### src/rtl/rdma_rx_dispatch.sv
// rtl/rdma_rx_dispatch.sv - classify inbound RDMA headers and push each one to its local queue
// One-entry holding register; unknown opcodes or a nonzero RV field are dropped and counted.
module rdma_rx_dispatch #(
    parameter int TID_W = 4,
    parameter int CNT_W = 16
) (
    input  logic             clock,
    input  logic             reset,
    input  logic             hdrValid,
    output logic             hdrReady,
    input  logic [15:0]      hdrControl,
    input  logic [51:0]      hdrWR,
    output logic             reqPush,
    output logic [51:0]      reqData,
    input  logic             reqFull,
    output logic             ackFifoPush,
    output logic [27:0]      ackFifoDataIn,
    input  logic             ackFifoFull,
    output logic             offloadFifoPush,
    output logic [7:0]       offloadFifoDataIn,
    input  logic             offloadFifoFull,
    output logic             wrDoneFifoPush,
    output logic [7:0]       wrDoneFifoDataIn,
    input  logic             wrDoneFifoFull,
    output logic [7:0]       dropCnt,
    output logic             ackSeqErr,
    output logic [CNT_W-1:0] sendCnt,
    output logic [CNT_W-1:0] rcvCnt,
    output logic [CNT_W-1:0] reqCnt,
    output logic [CNT_W-1:0] ackCnt
);

    localparam logic [3:0] OP_SEND = 4'b0000;
    localparam logic [3:0] OP_RCV  = 4'b0001;
    localparam logic [3:0] OP_REQ  = 4'b0011;
    localparam logic [3:0] OP_ACK  = 4'b0111;

    typedef enum logic {S_EMPTY, S_LOADED} state_e;

    state_e             state_q, state_d;
    logic [1:0]         rv_q, rv_d;
    logic [3:0]         op_q, op_d;
    logic [51:0]        wr_q, wr_d;
    logic [7:0]         drop_q, drop_d;
    logic               err_q, err_d;
    logic [TID_W-1:0]   exp_tid_q, exp_tid_d;
    logic [CNT_W-1:0]   send_q, send_d, rcv_q, rcv_d, req_q, req_d, ack_q, ack_d;

    logic loaded, is_send, is_rcv, is_req, is_ack, is_drop, target_full, retire, accept;
    logic [TID_W-1:0] held_tid;
    logic unused_ctrl;

    assign unused_ctrl = ^{hdrControl[15:8], hdrControl[5:4]};

    assign loaded   = (state_q == S_LOADED);
    assign is_send  = (rv_q == 2'b00) && (op_q == OP_SEND);
    assign is_rcv   = (rv_q == 2'b00) && (op_q == OP_RCV);
    assign is_req   = (rv_q == 2'b00) && (op_q == OP_REQ);
    assign is_ack   = (rv_q == 2'b00) && (op_q == OP_ACK);
    assign is_drop  = !(is_send || is_rcv || is_req || is_ack);
    assign held_tid = wr_q[51 -: TID_W];

    assign target_full = (is_send && offloadFifoFull) || (is_rcv && wrDoneFifoFull) ||
                         (is_req && reqFull) || (is_ack && ackFifoFull);

    // Drops retire unconditionally so a full queue never blocks garbage from draining.
    assign retire   = loaded && (is_drop || !target_full);
    assign hdrReady = !loaded || retire;
    assign accept   = hdrValid && hdrReady;

    assign offloadFifoPush = loaded && is_send && !offloadFifoFull;
    assign wrDoneFifoPush  = loaded && is_rcv  && !wrDoneFifoFull;
    assign reqPush         = loaded && is_req  && !reqFull;
    assign ackFifoPush     = loaded && is_ack  && !ackFifoFull;

    assign reqData           = wr_q;
    assign ackFifoDataIn     = wr_q[51:24];
    assign offloadFifoDataIn = wr_q[51:44];
    assign wrDoneFifoDataIn  = wr_q[51:44];

    assign dropCnt   = drop_q;
    assign ackSeqErr = err_q;
    assign sendCnt   = send_q;
    assign rcvCnt    = rcv_q;
    assign reqCnt    = req_q;
    assign ackCnt    = ack_q;

    always_comb begin
        state_d   = state_q;
        rv_d      = rv_q;
        op_d      = op_q;
        wr_d      = wr_q;
        drop_d    = drop_q;
        err_d     = err_q;
        exp_tid_d = exp_tid_q;
        send_d    = send_q;
        rcv_d     = rcv_q;
        req_d     = req_q;
        ack_d     = ack_q;

        if (accept) begin
            rv_d    = hdrControl[7:6];
            op_d    = hdrControl[3:0];
            wr_d    = hdrWR;
            state_d = S_LOADED;
        end else if (retire) begin
            state_d = S_EMPTY;
        end

        if (loaded && is_drop && (drop_q != 8'hFF)) drop_d = drop_q + 8'd1;

        // Resynchronise to whatever TID arrived so one gap flags once, not forever.
        if (ackFifoPush) begin
            if (held_tid != exp_tid_q) err_d = 1'b1;
            exp_tid_d = held_tid + TID_W'(1);
            ack_d     = ack_q + CNT_W'(1);
        end
        if (offloadFifoPush) send_d = send_q + CNT_W'(1);
        if (wrDoneFifoPush)  rcv_d  = rcv_q + CNT_W'(1);
        if (reqPush)         req_d  = req_q + CNT_W'(1);
    end

    always_ff @(posedge clock or negedge reset) begin
        if (!reset) begin
            state_q   <= S_EMPTY;
            rv_q      <= 2'b00;
            op_q      <= 4'b0000;
            wr_q      <= '0;
            drop_q    <= '0;
            err_q     <= 1'b0;
            exp_tid_q <= '0;
            send_q    <= '0;
            rcv_q     <= '0;
            req_q     <= '0;
            ack_q     <= '0;
        end else begin
            state_q   <= state_d;
            rv_q      <= rv_d;
            op_q      <= op_d;
            wr_q      <= wr_d;
            drop_q    <= drop_d;
            err_q     <= err_d;
            exp_tid_q <= exp_tid_d;
            send_q    <= send_d;
            rcv_q     <= rcv_d;
            req_q     <= req_d;
            ack_q     <= ack_d;
        end
    end

endmodule

### config.mk
export PLATFORM = asap7
export DESIGN_NAME = rdma_rx_dispatch
export DESIGN_NICKNAME = d
export VERILOG_FILES = /design/src/rtl/rdma_rx_dispatch.sv
export SDC_FILE = /design/constraint.sdc
export NUM_CORES = 1
export LEC_CHECK = 0
export BUFFER_PORTS_ARGS = -buffer_cell BUFx4_ASAP7_75t_R
export CAP_MARGIN = 20
export CORE_MARGIN = 3
export CORE_UTILIZATION = 40
export CORNER = TC
export DETAILED_ROUTE_END_ITERATION = 8
export PLACE_DENSITY = 0.66
export SETUP_SLACK_MARGIN = 50.0
export SLEW_MARGIN = 40
export SYNTH_ARGS = -nofsm -noshare
export SYNTH_HDL_FRONTEND = slang
export SYNTH_SLANG_ARGS = --single-unit
### constraint.sdc
# times in ps, capacitances in fF
create_clock -name clock -period 423 [get_ports clock]
set_clock_uncertainty 20 [all_clocks]
set_input_delay 84.6 -clock clock [delete_from_list [all_inputs] [get_ports clock]]
set_output_delay 84.6 -clock clock [all_outputs]
set_load 3 [all_outputs]
# After elaboration in Yosys (flattened, before gate mapping)
# Cells that the tools add are included.
[classes]
n_reduce_logical = 39
add_sub_neg = 6
n_eq_ne = 5
n_mux = 2
[ops]
columns = ["cell", "count"]
rows = [
  ["adder 16 x 1 -> 16 bit (second input constant)", 4],
  ["logical AND 1 bit", 20],
  ["adder 8 x 1 -> 8 bit (second input constant)", 1],
  ["logical OR 1 bit", 8],
  ["!= test 8 bit (second input constant)", 1],
  ["zero test 1 bit", 7],
  ["adder 4 x 1 -> 4 bit (second input constant)", 1],
  ["== test 4 x 1 -> 1 bit (second input constant)", 1],
  ["== test 4 x 2 -> 1 bit (second input constant)", 1],
  ["== test 4 x 3 -> 1 bit (second input constant)", 1],
  ["zero test 4 bit", 1],
  ["!= test 4 bit", 1],
  ["zero test 2 bit", 1],
  ["two-way mux 1 bit", 2],
  ["AND reduction 2 bit", 1],
  ["nonzero test 2 bit", 1],
]
[word_totals]
regBits = 136
output_inout_bits = 174
inputBits = 75

# Longest topological paths before layout
# Gate-level depths: netlist of run 1.
[logic_depth]
depth_word = 12
depth_mapped = 9
mapped_depth_nobuf = 5

# Worst setup path after synthesis of run 1
# OpenSTA, ideal clock, no wires.
[synth_timing]
path_type = "register -> output"
start = "reg op_q[0]"
end = "out hdrReady"
slack_ps = 86.4
required_time_ps = 318.4
arrival_time_ps = 232.0
path_stages_with_launch = 8
path_buffers = 2
cell_sequence = "DFFASRHQNx1 BUFx8 AND2x2 AO21x1 AOI22x1 NOR2x1 BUFx2 INVx1"
[synth_between]
elab_chain_len = 10
elab_cells_between_ends = 23
[synth_lines]
columns = ["item", "line", "source"]
rows = [
  ["from (decl)", "42", "logic [3:0] op_q, op_d;"],
  ["from (signal assigned)", "139", "op_q <= op_d;"],
  ["== test 4 x 1 -> 1 bit or zero test 4 bit (tied branches)", "57, 56", ""],
  ["logical AND 1 bit, on equally long branches", "57, 56", ""],
  ["logical AND 1 bit", "63", "assign target_full = (is_send && offloadFifoFull) || (is_rcv && wrDoneFifoFull) ||"],
  ["logical OR 1 bit (2 in a row)", "63", ""],
  ["logical OR 1 bit", "64", "(is_req && reqFull) || (is_ack && ackFifoFull);"],
  ["zero test 1 bit", "67", "assign retire = loaded && (is_drop || !target_full);"],
  ["logical OR 1 bit *", "67", ""],
  ["logical AND 1 bit *", "67", ""],
  ["logical OR 1 bit *", "68", "assign hdrReady = !loaded || retire;"],
  ["to (decl)", "10", "output logic hdrReady,"],
]
# Mark *: on every way between the ends. The rest lies on a longest branch, timed or not.

# Final worst setup path of run 1
# Same ends and word-level chain as after synthesis.

==> results of run 1 <==
[logic make-up (layout without fill, tap and decap cells)]
| kind of cell | count (synthesis) | in the layout | synth area share, % |
|---|---|---|---|
| buf+inv | 206 | 442 | 11.28 |
| simple gates | 173 | 173 | 16.57 |
| flops | 136 | 136 | 50.94 |
| compound gates | 89 | 89 | 11.45 |
| xor+xnor | 61 | 61 | 9.723 |
| other cells | 1 | 136 | 0.04322 |
[worst max-delay path: cells and delay by family, from the launching register on]
| kind | cells | cell delay [ps] |
|---|---|---|
| flops | 1 | 78 |
| simple gates | 2 | 51 |
| compound gates | 2 | 46 |
| buf+inv | 2 | 34 |
[worst max-delay path by stage]
stage / end / slack [ps] / depth (start not counted)
floorplan: hdrReady / 86 / 7
detailed placement: sendCnt[15] / 66 / 5
global placement: sendCnt[15] / 68 / 5
finish: hdrReady / 25 / 6
CTS: hdrReady / 17 / 6
global route: hdrReady / 12 / 6
[cell type report]
class,count,area [um2],area share [%]
Clock buffer,19,3.645,2.606
Clock inverter,13,2.202,1.574
Inverter,135,5.992,4.284
Multi-Input combinational cell,323,38.61,27.60
Sequential cell,136,51.55,36.86
Tap cell,116,3.383,2.418
Tie cell,136,5.949,4.253
Timing Repair Buffer,275,28.53,20.40
[layer usage]
metal / part of all wire, % / GRT usage [%]
M2: 31 / 11.74
M3: 42 / 10.80
M4: 14 / 4.948
M5: 13 / 4.829
M6: 0 / 0
M7: 0 / 0
[power by group through the flow]
stage               Combinational [uW]  Sequential [uW]  Clock [uW]
floorplan                          211              390           0
detailed placement                 328              401           0
global placement                   327              401           0
finish                             334              393         373
global route                       352              396         390
CTS                                335              393         379
[per-stage QoR]
| stage | hold WS [ps] | worst slack, ps | utilization [%] | instances |
|---|---|---|---|---|
| 6_report | 2.265 | 25.24 | 56.26 | 1153 |
| 5_1_grt | -0.2114 | 11.69 | 56.26 | 1153 |
| 4_1_cts | 1.884 | 17.26 | 55.44 | 1138 |
| 3_5_place_dp | 36.85 | 66.12 | 52.45 | 1092 |
| 3_3_place_gp | 36.65 | 67.79 | 52.45 | 1092 |
| 2_1_floorplan | 35.19 | 86.36 | - | 801 |
[cell usage in the layout (no fill, tap or decap), types with 9 or more instances in the layout]
cell type    netlist  routed
OA21x2            13      13
OAI21x1            9       9
DFFASRHQNx1      136     136
BUFx4              0     234
BUFx10             0      20
OR3x1             24      24
BUFx6f             1       9
BUFx3              4      27
NAND2x1           60      60
NOR2x1            19      19
OR4x1             16      16
AND2x2            14      14
XNOR2x2           52      52
OAI22x1           55      55
OR2x2             11      11
TIEHIx1            1     136
INVx1            134     129
OR5x1             11      11
[state kept, by name (all words and copies together), names as in the netlist, 2 cells and up]
signal / count
op_q: 4
rcvCnt: 16
sendCnt: 16
ackCnt: 16
dropCnt: 8
reqCnt: 16
reqData: 52
exp_tid_q: 4
rv_q: 2
[synth_stat cells, types with 2 or more instances]
| master | number | area share (%) |
|---|---|---|
| NOR2x1 | 19 | 1.6 |
| NAND2x1 | 60 | 5.2 |
| XOR2x2 | 5 | 0.79 |
| AND3x1 | 5 | 0.43 |
| AND5x2 | 2 | 0.58 |
| OAI21x1 | 9 | 1.0 |
| OR2x2 | 11 | 0.95 |
| BUFx3 | 4 | 0.35 |
| AOI21x1 | 3 | 0.35 |
| AND2x2 | 14 | 1.2 |
| INVx1 | 134 | 5.8 |
| NOR3x1 | 2 | 0.32 |
| OR5x1 | 11 | 1.3 |
| OR4x1 | 16 | 1.6 |
| OR3x1 | 24 | 2.1 |
| OAI22x1 | 55 | 7.9 |
| BUFx4f | 2 | 0.23 |
| DFFASRHQNx1 | 136 | 51 |
| AO21x1 | 8 | 0.69 |
| XNOR2x1 | 4 | 0.69 |
| XNOR2x2 | 52 | 8.2 |
| AND4x2 | 3 | 0.35 |
| OA21x2 | 13 | 1.3 |
| BUFx2 | 63 | 4.5 |
[repair_timing]
item                                    CTS  global route
endpoints found under the hold margin     0            24
hold buffers                              0             2
pin swaps                                 9            11
endpoints found under the setup margin    5             8
setup buffers                            14            12
gates resized for setup                   9            14
==> results.json, run 1 <==
{
  "groute.usage.overall_pct": 6.430,
  "power_density_nw_per_um2": 7861,
  "power.total_uw": 1099,
  "cts_inserted_buffers": 17,
  "drt_pass1_iterations": 4,
  "synth_cell_type_count": 35,
  "cp.required_ps": 318,
  "p_int_uw": 713.1,
  "rows": 58,
  "m4_wirelength_um": 376,
  "crit_path_max_fanout": 4,
  "wl_per_cell_um": 2.252,
  "rsz0062_at_grt": "true",
  "leakage_uw": 0.1150,
  "cts_tree": "done",
  "slowest_delay_ps": 78,
  "drtIter0Drc": 150,
  "start_util_pct": 40.71,
  "holdCritPathClass": "primary input to async pin",
  "final_cell_area_um2": 139.9,
  "end_kind": "primary output",
  "slew_violations": 0,
  "dieWidth_um": 21.91,
  "ctsRootBufferMaster": "BUFx4",
  "timing.slew.headroom_pct": 50.80,
  "post-route-min-period_ps": 397.8,
  "ys_seq_elements": 136,
  "hpwl_um": 2077,
  "worstSetupStartpoint": "op_q[0]",
  "yosysSeqAreaShare_pct": 50.94,
  "grt_pass1_wl_um": 3867,
  "wl_um": 2597,
  "io_buffers": 238,
  "ant_nets": 0,
  "syn_avg_cell_area_um2": 0.1520,
  "crit_path_start_kind": "register",
  "worst_r2r_path_depth": 10,
  "syn_area_um2": 101.2,
  "setup_viol": 0,
  "crit_arrival_ps": 293,
  "fillerInstances": 1322,
  "netSwitchingPower_uw": 386.3,
  "combPwrFrac_pct": 30.4,
  "tightest_slew_ps": 157.4,
  "drc_errors": 0,
  "cts_sinks": 136,
  "clk_latency_ps": 85,
  "clockBufferDepth": 2,
  "ys.flop_type": "DFFASRHQNx1",
  "timing.final.crit_share_pct": 94.03,
  "wl_m2_um": 810,
  "wl_m3_um": 1083,
  "status": "finished, final reports clean",
  "finalWeightedCongestion": 0.5392,
  "finalHoldViolCount": 0,
  "ir_drop_mv": 4.943,
  "r2r-end": "rcvCnt[10]",
  "setup_tns_ps": 0,
  "insertedDiodeCount": 0,
  "drive_above_1_share_pct": 40.69,
  "yosysWarnings": 1,
  "synthCells": 666,
  "overflow": 0,
  "cp_cell_sequence": "AND2x2 -> AO21x1 -> AOI22x1 -> NOR2x1 -> INVx1 -> BUFx6f",
  "core_um2": 248.6,
  "drv_cap": 0,
  "timing.rr.start": "op_q[0]",
  "nets": 1099,
  "grt_max_degree": 63,
  "io_pins": 249,
  "clock_power_share_pct": 33.9,
  "dpl-instance-area_um2": 130.4,
  "h-tree-depth": 4,
  "num_vias": 7007,
  "critPathSlowestCell": "DFFASRHQNx1",
  "reg2reg_slack_ps": 33,
  "clkTransAtPathRegs_ps": 17,
  "grt_pass1_vias": 6596,
  "p_seq_share_pct": 35.7,
  "swShare_pct": 35.13,
  "die_h_um": 21.91,
  "synthToLayoutAreaGrowth_pct": 38.19,
  "dieArea_um2": 479.9,
  "timing_worst_setup_path_type": "register to primary output",
  "vias_per_cell": 6.077,
  "synthArstFlopShare_pct": 100.0,
  "fmax_mhz": 2514
}
(Power assumes the default switching activity.)
==> run 2, diff against run 1 <==
Settings changed: CELL_PAD_IN_SITES_DETAIL_PLACEMENT set to 1, CELL_PAD_IN_SITES_GLOBAL_PLACEMENT set to 2, CORE_UTILIZATION 40 to 34, PLACE_DENSITY 0.66 to not set, PLACE_DENSITY_LB_ADDON set to 0.1.
==> run 2 against run 1 <==
  * Worst setup slack lost 2.2 ps
  * First-iteration DRC count down 36%
  * Total power increased by 1.3%
  * Register-to-register slack gained 14 ps
  * Final cell count up 1.6%
  * Critical endpoint unchanged
==> results.json, run 2 (synthesis gave the netlist of run 1 again) <==
{
  "groute.usage.overall_pct": 6.280,
  "power_density_nw_per_um2": 7965,
  "reg2reg_slack_ps": 47,
  "cts_inserted_buffers": 17,
  "ant_nets": 0,
  "h-tree-depth": 4,
  "timing.final.crit_share_pct": 94.56,
  "io_pins": 249,
  "grt_pass1_vias": 6953,
  "status": "finished, final reports clean",
  "fmax_mhz": 2500,
  "finalWeightedCongestion": 0.5263,
  "drt_pass1_iterations": 4,
  "r2r-end": "reqCnt[14]",
  "clockBufferDepth": 2,
  "io_buffers": 238,
  "grt_max_degree": 61,
  "final-seq-area_um2": 51.55,
  "swShare_pct": 33.54,
  "netSwitchingPower_uw": 373.6,
  "rsz0062_at_grt": "true",
  "dp.cells": 1102,
  "largest_register_ffs": 52,
  "dieWidth_um": 23.25,
  "nets": 1107,
  "hold_start": "hdrWR[36]",
  "finalHoldViolCount": 0,
  "slowest_delay_ps": 81,
  "drive_above_1_share_pct": 40.86,
  "clk_latency_ps": 87,
  "dpl-instance-area_um2": 130.6,
  "timing.rr.start": "op_q[2]",
  "ir_drop_mv": 2.526,
  "num_vias": 7140,
  "worst_r2r_path_depth": 8,
  "synthToLayoutAreaGrowth_pct": 38.16,
  "timing.slew.headroom_pct": 41.74,
  "cts_sinks": 136,
  "drc_errors": 0,
  "setup_tns_ps": 0,
  "final_cells": 1171,
  "final_cell_mix": "BUFx4 (235), DFFASRHQNx1 (136), TIEHIx1 (136), INVx1 (131), NAND2x1 (60)",
  "holdCritPathClass": "primary input to register",
  "post-route-min-period_ps": 400.0,
  "core_um2": 293.0,
  "rows": 63,
  "drv_cap": 0,
  "p_int_uw": 740.0,
  "clkTransAtPathRegs_ps": 17,
  "dieArea_um2": 540.7,
  "hpwl_um": 2237,
  "combPwrFrac_pct": 30.2,
  "grt_pass1_wl_um": 4146,
  "p_seq_share_pct": 35.3,
  "start_util_pct": 34.54,
  "end_kind": "primary output",
  "wl_um": 2836,
  "final_common_cell": "BUFx4",
  "final_cell_area_um2": 139.8,
  "tightest_slew_ps": 186.4,
  "wl_per_cell_um": 2.422,
  "drtIter0Drc": 96,
  "clock_power_share_pct": 34.5,
  "cp.required_ps": 318,
  "slew_violations": 0,
  "fillerInstances": 1890,
  "timing_worst_setup_path_type": "register to primary output",
  "leakage_uw": 0.1160,
  "crit_path_start_kind": "register",
  "critPathSlowestCell": "DFFASRHQNx1",
  "insertedDiodeCount": 0,
  "die_h_um": 23.25,
  "hold_end": "reqData[36]",
  "ctsRootBufferMaster": "BUFx4",
  "whs_path_depth": 3,
  "crit_arrival_ps": 295,
  "cp_cell_sequence": "AND2x2 -> AO21x1 -> AOI22x1 -> NOR2x1 -> INVx1 -> BUFx6f",
  "crit_path_max_fanout": 5,
  "setup_viol": 0,
  "multiInputGateArea_um2": 38.48,
  "vias_per_cell": 6.097,
  "cts_tree": "done",
  "overflow": 0
}
run 2: cell types whose count changed in the layout (fill, tap and decap cells not counted), sizes merged:
cell / change
INV: -1
CKINVDC: -4
BUF: +13
run 2: worst max-delay path: cells and delay by family, from the launching register on:
family | cells | cell delay, ps
compound gates | 2 | 44
buf+inv | 2 | 33
flops | 1 | 81
simple gates | 2 | 52
run 2: power groups by stage:
| stage | Clock [uW] | Sequential [uW] | Combinational (uW) |
|---|---|---|---|
| 3_5_place_dp | 0 | 402 | 331 |
| 3_3_place_gp | 0 | 401 | 330 |
| 6_report | 384 | 394 | 336 |
| 4_1_cts | 392 | 394 | 338 |
| 2_1_floorplan | 0 | 390 | 211 |
| 5_1_grt | 404 | 397 | 354 |
run 2: worst max-delay path by stage:
stage | from | end | slack [ps] | cells after the start
final | op_q[0] | hdrReady | 23 | 6
after detailed placement | reqFull | reqData[10] | 65 | 7
after floorplan | op_q[0] | hdrReady | 86 | 7
after global placement | reqFull | reqData[11] | 65 | 7
after global routing | op_q[0] | hdrReady | 7 | 6
after CTS | op_q[0] | hdrReady | 10 | 6
run 2: timing repair:
action,CTS,global route
hold buffers,1,8
gates cloned,0,0
endpoints found under the setup margin,5,14
setup buffers,11,16
pin swaps,6,10
endpoints found under the hold margin,1,11
resized for setup,7,9
run 2: per-layer routing:
metal	routed length, um	GRT usage [%]
M5	358	4.786
M6	0	0
M3	1173	10.61
M2	934	11.38
M7	0	0
M4	369	4.704
run 2: per-stage QoR:
step                      total power [uW]  util (%)  setup WS (ps)  hold WS, ps
final                                 1114     47.72          23.01        6.407
after global routing                  1156     47.72          7.361       0.1247
after CTS                             1123     46.81          10.48        3.290
after detailed placement             732.9     44.58          64.99        36.93
after global placement               731.1     44.58          64.58        37.09
after floorplan                      600.9         -          86.36        35.19
run 2: layout make-up:
| type | count | share of cell area [%] |
|---|---|---|
| sequential | 136 | 36.87 |
| multi-input combinational | 323 | 27.52 |
| timing repair buffer | 283 | 20.76 |
| inverter | 135 | 4.264 |
| tie | 136 | 4.254 |
| clock buffer | 24 | 3.201 |
| tap | 126 | 2.627 |
| clock inverter | 8 | 0.5109 |
